**config.mk**
```make
export PLATFORM = ihp-sg13g2
export DESIGN_NAME = div_seq
export DESIGN_NICKNAME = d
export VERILOG_FILES = /design/src/rtl/div_seq.sv
export SDC_FILE = /design/constraint.sdc
export NUM_CORES = 1
export LEC_CHECK = 0
export ABC_AREA = 1
export ABC_CLOCK_PERIOD_IN_PS = 5600
export BUFFER_PORTS_ARGS = -buffer_cell sg13g2_buf_2
export CORE_MARGIN = 20
export CORE_UTILIZATION = 60
export CTS_CLUSTER_SIZE = 6
export DETAILED_ROUTE_END_ITERATION = 10
export PLACE_DENSITY = 0.83
export SLEW_MARGIN = 40
export SYNTH_ARGS = -nofsm -noshare
export SYNTH_HDL_FRONTEND = slang
export SYNTH_SLANG_ARGS = --single-unit
export TNS_END_PERCENT = 50
```
**constraint.sdc**
```tcl
create_clock -name clk -period 5.6 [get_ports clk]
set_clock_uncertainty 0.2 [all_clocks]
set_input_delay 1.12 -clock clk [delete_from_list [all_inputs] [get_ports clk]]
set_output_delay 1.12 -clock clk [all_outputs]
set_load 0.005 [all_outputs]
```
**src/rtl/div_seq.sv**
```systemverilog
// div_seq: 32-bit restoring divider (LO=quotient, HI=remainder), one step per cycle.
// Define DIVU_SUPPORT_EN to honour is_unsigned; otherwise every division is signed.
module div_seq (
  input  logic        clk,
  input  logic        reset,
  input  logic        start,
  input  logic        clear,
  input  logic        is_unsigned,
  input  logic [31:0] dividend,
  input  logic [31:0] divisor,
  output logic [31:0] lo,
  output logic [31:0] hi,
  output logic        busy,
  output logic        done,
  output logic        div_zero
);
  typedef enum logic [2:0] {S_IDLE, S_CHECK, S_RUN, S_FIX, S_DONE} state_t;
  state_t      r_state;
  logic [31:0] r_quot, r_dsr, r_rem, r_lo, r_hi;
  logic [4:0]  r_cnt;
  logic        r_qneg, r_rneg, r_busy, r_done, r_dz;
  logic        w_signed, w_dvd_neg, w_dsr_neg;
  logic [32:0] w_shift, w_trial;
`ifdef DIVU_SUPPORT_EN
  logic r_uns;
  assign w_signed = ~r_uns;
`else
  logic w_unused;
  assign w_unused = is_unsigned;
  assign w_signed = 1'b1;
`endif
  assign w_dvd_neg = w_signed & r_quot[31];
  assign w_dsr_neg = w_signed & r_dsr[31];
  // rem stays below the divisor magnitude, so 32 bits hold it; the trial needs 33
  assign w_shift   = {r_rem, r_quot[31]};
  assign w_trial   = w_shift - {1'b0, r_dsr};
  assign lo        = r_lo;
  assign hi        = r_hi;
  assign busy      = r_busy;
  assign done      = r_done;
  assign div_zero  = r_dz;
  always_ff @(posedge clk or posedge reset) begin
    if (reset) begin
      r_state <= S_IDLE;
      r_quot  <= '0;
      r_dsr   <= '0;
      r_rem   <= '0;
      r_cnt   <= '0;
      r_qneg  <= 1'b0;
      r_rneg  <= 1'b0;
      r_lo    <= '0;
      r_hi    <= '0;
      r_busy  <= 1'b0;
      r_done  <= 1'b0;
      r_dz    <= 1'b0;
`ifdef DIVU_SUPPORT_EN
      r_uns   <= 1'b0;
`endif
    end else if (clear) begin
      r_state <= S_IDLE;
      r_lo    <= '0;
      r_hi    <= '0;
      r_busy  <= 1'b0;
      r_done  <= 1'b0;
      r_dz    <= 1'b0;
    end else begin
      case (r_state)
        S_IDLE: begin
          r_done <= 1'b0;
          r_dz   <= 1'b0;
          if (start) begin
            r_quot  <= dividend;
            r_dsr   <= divisor;
            r_busy  <= 1'b1;
            r_state <= S_CHECK;
`ifdef DIVU_SUPPORT_EN
            r_uns   <= is_unsigned;
`endif
          end
        end
        S_CHECK: begin
          if (r_dsr == '0) begin
            r_done  <= 1'b1;
            r_dz    <= 1'b1;
            r_state <= S_DONE;
          end else begin
            r_quot  <= w_dvd_neg ? -r_quot : r_quot;
            r_dsr   <= w_dsr_neg ? -r_dsr : r_dsr;
            r_qneg  <= w_dvd_neg ^ w_dsr_neg;
            r_rneg  <= w_dvd_neg;
            r_rem   <= '0;
            r_cnt   <= '0;
            r_state <= S_RUN;
          end
        end
        S_RUN: begin
          r_rem   <= w_trial[32] ? w_shift[31:0] : w_trial[31:0];
          r_quot  <= {r_quot[30:0], ~w_trial[32]};
          r_cnt   <= r_cnt + 5'd1;
          r_state <= (r_cnt == 5'd31) ? S_FIX : S_RUN;
        end
        S_FIX: begin
          r_lo    <= r_qneg ? -r_quot : r_quot;
          r_hi    <= r_rneg ? -r_rem : r_rem;
          r_done  <= 1'b1;
          r_state <= S_DONE;
        end
        S_DONE: begin
          r_done  <= 1'b0;
          r_dz    <= 1'b0;
          r_busy  <= 1'b0;
          r_state <= S_IDLE;
        end
        default: r_state <= S_IDLE;
      endcase
    end
  end
endmodule

```
=== Word-level counts from Yosys, hierarchy flattened ===
Index checks and enable logic that the tools add are counted.

* Logic and storage cells: 85
* Register bits after elaboration: 173
* Input port bits: 69
* Output and inout port bits: 67

* $add $sub $neg: 5
* Reduce and logical (&&, ||, !) cells: 19
* Equality and inequality tests: 11
* Multiplexer cells: 32
* Bitwise operators: 4

{| class="wikitable"
|+ Operator list
! cell !! number
|-
| 32-bit two-way mux || 14
|-
| 32-bit one-hot mux with 2 select lines || 2
|-
| 32-bit negation || 3
|-
| 32-bit one-hot mux with 3 select lines || 1
|-
| 33-bit by 32-bit subtractor with 33-bit output || 1
|-
| 32-bit zero test || 1
|-
| 3-bit one-hot mux with 4 select lines || 1
|-
| 5-bit one-hot mux with 2 select lines || 1
|-
| 5-bit AND reduction || 2
|-
| 3-bit two-way mux || 3
|-
| 3-bit nonzero test || 3
|-
| 2-bit inequality test, second input constant || 4
|-
| 4-bit AND reduction || 2
|-
| 3-bit by 2-bit equality test with 1-bit output, second input constant || 2
|-
| 1-bit two-way mux || 6
|-
| 3-bit inequality test, second input constant || 2
|-
| 2-bit AND reduction || 3
|-
| 3-bit AND reduction || 2
|-
| 2-bit nonzero test || 3
|-
| 5-bit by 1-bit adder with 5-bit output, second input constant || 1
|-
| 5-bit equality test, second input constant || 1
|-
| 5-bit two-way mux || 1
|-
| 1-bit one-hot mux with 2 select lines || 2
|-
| 4-bit nonzero test || 1
|-
| 7 further kinds || 9
|}

=== Longest topological paths before layout ===
* Word-level depth: 4
* Mapped depth: 44

=== Worst setup path after synthesis ===
No wires, ideal clock.

* Path type: reg-to-reg
* Start point: register r_dsr[0]
* End point: register r_quot[23]
* Period minus slack after synthesis: 3,240 ps
* Library setup time: 121 ps
* Arrival time: 2,919 ps
* Slack: 2,360 ps
* Stages on the path, launching flop included: 45
* Data required time: 5,279 ps
* Path through: dfrbpq_1 buf_8 nor2_2 nand2_2 nor2_2 inv_2 nor2_2 inv_2 nor2_2 inv_2 nor2_2 nand2_2 nor2_2 nand2_2 nor2_2 nand2_2 nor2_2 nand2_2 [... 9 more ...] nand2_2 nor2_2 nand2_2 nor2_2 nand2_2 nor2_2 nand2_2 nor2_2 inv_2 nor2_2 inv_1 o21ai_1 nand2_2 nand2_2 buf_8 buf_8 nor2_1 a21oi_2

{| class="wikitable"
|+ RTL lines
! element !! line !! RTL
|-
| from (decl) || 19 || <nowiki>logic [31:0] r_quot, r_dsr, r_rem, r_lo, r_hi;</nowiki>
|-
| from (signal assigned) || 73 || <nowiki>r_dsr <= divisor;</nowiki>
|-
| from (signal assigned) || 88 || <nowiki>r_dsr <= w_dsr_neg ? -r_dsr : r_dsr;</nowiki>
|-
| to (signal assigned) || 72 || <nowiki>r_quot <= dividend;</nowiki>
|-
| to (signal assigned) || 87 || <nowiki>r_quot <= w_dvd_neg ? -r_quot : r_quot;</nowiki>
|-
| to (signal assigned) || 98 || <nowiki>r_quot <= {r_quot[30:0], ~w_trial[32]};</nowiki>
|-
| to (decl) || 19 ||
|}

==> impl_metrics.yaml <==
outcome:
  status: "finished, violations left"
  violations: "fanout limit"
critical_path:
  cp_max_fo: 8
  slowest_delay_ns: 0.25
  cpMostUsedCell: "nor2_2"
  crit_arrival_ns: 4.55
  reg2regPathDepth: 44
  cp-start-kind: "flip-flop"
  endpoint_kind: "flip-flop"
  worstSetupPathType: "flip-flop to flip-flop"
  cp_slowest_cell: "o21ai_1"
  crit_required_ns: 5.65
power_and_ir_drop:
  clock_power_share_pct: 24.4
  leakage_nw: 832
  peakVddDrop_v: 0.00367
  design_power_total_mw: 5.21
  combinationalPowerShare_pct: 31.0
  switchingPower_mw: 1.72
  p_int_mw: 3.49
  power_density_nw_per_um2: 220
  seqPwrFrac_pct: 44.6
  p_sw_share_pct: 32.9
place:
  place.gp.congestion: 0.488
  numPortBuffers: 134
  hpwlAfterDp_um: 33900
global_routing:
  grt_pass1_vias: 11145
  grtUsageTotal_pct: 11.2
  grt_max_degree: 17
  grt_antenna_before_repair: 0
  grt-ovfl-total: 0
  grt_pass1_wl_um: 70100
synth:
  syn_nets: 1708
  syn_avg_cell_area_um2: 13.0
  synthCells: 1639
  yosysUniqueCellTypes: 28
  synth_area_um2: 21300
  synth-warning-count: 1
  yosys_register_bits: 173
  synth-seq-area-share_pct: 39.7
timing:
  setup_viol: 0
  fin_tns_setup_ns: 0
  worst_slew_pin_slew_ns: 0.445
  post-route-period-util_pct: 80.3
  relSlewSlack_pct: 82.3
  period_needed_ns: 4.50
  fmax_ghz: 0.222
  drv_fanout: 1
  finalHoldViolCount: 0
  rsz0062_at_grt: "no"
  finalMaxSlewViolations: 0
detailed_routing:
  drt_iter0_drc: 678
  wl_per_cell_um: 23.7
  drtAntennaViolNets: 0
  first_pass_iters: 5
  drc: 0
  vias_per_cell: 6.15
  via_count: 11414
  totalWireLength_um: 44000
cells_and_area:
  antennaDiodeCount: 0
  fin_util_pct: 68.0
  fin_nets: 1915
  area_delta_synth_final_pct: 11.2
  drive_above_1_share_pct: 14.9
floorplanning:
  dieWidth_um: 229
  rows: 49
  core-area_um2: 34900
  start_util_pct: 61.2
  fp.dieArea_um2: 52200
  pin_count: 136
  fp.dieH_um: 229
  tap-cell-count: 0
worst_hold_path:
  worstHoldPathType: "flip-flop to flip-flop"
  whs_path_depth: 2
clock_network:
  cts_max_path_buffers: 3
  clkTransAtPathRegs_ns: 0.03
  cts-resized-gates: 0
  cts_hold_buf: 0
  clockRootBuffer: "buf_8"
  postCtsSetupBuffers: 0
  cts_tree: "built"
  numCtsBuffers: 49
  clock-sinks: 173
  cts_htree_levels: 5
  clk_latency_ns: 0.37
flow_run:
  cap_violations: 0
## stage by stage
step	hold slack [ns]	setup WS (ns)	instances	cell area, um2
floorplan	0.0693	1.13	1639	21300
global placement	0.0752	1.51	1795	22100
detailed placement	0.0776	1.32	1795	22100
CTS	0.0924	1.19	1857	23700
global route	0.110	0.755	1857	23700
finish	0.0899	1.10	1857	23700
## registers in the layout, indices dropped and copies added, names as in the netlist, 3 cells and up
register / count
hi: 32
lo: 32
r_cnt: 5
r_dsr: 32
r_quot: 32
r_rem: 32
r_state: 3
## critical path: cells and delay by family (launching register included)
kind | cells | cell delay (ns)
compound gates | 2 | 0.31
buf+inv | 8 | 0.84
flops | 1 | 0.24
simple gates | 34 | 2.78
## area by class of cell
type | count | area [um2]
fill | 1756 | 11100
multi-input combinational | 1154 | 10400
sequential | 173 | 8480
timing repair buffer | 261 | 2140
clock buffer | 49 | 1500
inverter | 207 | 1140
clock inverter | 13 | 70.8
## layout by cell type (no fill, tap or decap)
master,Yosys,routed
nor3_2,5,5
nor2_2,36,36
a22oi_1,18,18
inv_2,10,10
o21ai_1,157,157
and3_1,32,32
inv_1,197,210
a21oi_2,25,25
a221oi_1,1,1
xnor2_1,57,57
nand4_1,2,2
nor3_1,31,31
a21oi_1,101,101
nor2b_1,7,7
buf_1,62,127
and2_1,1,1
dfrbpq_1,173,173
buf_8,32,33
buf_16,0,16
a21o_1,7,7
nand2b_1,23,23
nand2_1,335,335
nand2_2,18,18
nor4_1,1,1
xor2_1,6,6
nand3_1,139,139
nor2_1,152,152
buf_2,6,134
## power by group through the flow
stage	clock network [mW]	logic (mW)	registers [mW]
after global routing	1.34	1.81	2.35
after global placement	0	1.51	2.32
final	1.27	1.62	2.32
after CTS	1.28	1.60	2.32
after floorplan	0	1.47	2.22
after detailed placement	0	1.58	2.33
## per-layer routing
| metal | share of wire [%] | wire (um) | track usage, % | up-vias |
|---|---|---|---|---|
| Metal1 | - | - | - | 5800 |
| Metal2 | 51 | 22600 | 28.7 | 5193 |
| Metal3 | 43 | 18900 | 16.9 | 417 |
| Metal4 | 5.7 | 2500 | 0.322 | 4 |
| Metal5 | 0.041 | 18 | 0 | - |
## worst paths after layout
path	end	startpoint	slack [ns]
max	r_quot[22]	r_dsr[0]	1.10
min	hi[4]	hi[4]	0.09
max reg2reg	r_quot[22]	r_dsr[0]	1.10
min reg2reg	hi[4]	hi[4]	0.09
max in group asynchronous	r_dsr[6]	reset	3.23
min in group asynchronous	r_quot[2]	reset	0.94
## Yosys cell counts
| cell | count | area share (%) |
|---|---|---|
| xnor2_1 | 57 | 3.9 |
| a22oi_1 | 18 | 0.92 |
| buf_8 | 32 | 3.5 |
| nor4_1 | 1 | 0.051 |
| nand2_2 | 18 | 0.92 |
| buf_2 | 6 | 0.26 |
| buf_4 | 5 | 0.34 |
| nand2b_1 | 23 | 0.98 |
| a21o_1 | 7 | 0.42 |
| nand2_1 | 335 | 11 |
| a221oi_1 | 1 | 0.068 |
| inv_2 | 10 | 0.34 |
| nor2_2 | 36 | 1.8 |
| inv_1 | 197 | 5.0 |
| buf_1 | 62 | 2.1 |
| nand3_1 | 139 | 5.9 |
| and3_1 | 32 | 1.9 |
| nor2b_1 | 7 | 0.30 |
| a21oi_1 | 101 | 4.3 |
| nor3_2 | 5 | 0.38 |
| nor3_1 | 31 | 1.3 |
| dfrbpq_1 | 173 | 40 |
| and2_1 | 1 | 0.043 |
| o21ai_1 | 157 | 6.7 |
| a21oi_2 | 25 | 1.7 |
| nor2_1 | 152 | 5.2 |
| nand4_1 | 2 | 0.10 |
| xor2_1 | 6 | 0.41 |
## logic make-up after synthesis
| logic type | Yosys count | share of synthesized area, % |
|---|---|---|
| compound gates | 309 | 14.1 |
| flops | 173 | 39.7 |
| xor+xnor | 63 | 4.29 |
| buf+inv | 312 | 11.6 |
| simple gates | 782 | 30.3 |
(Power assumes the default switching activity.)
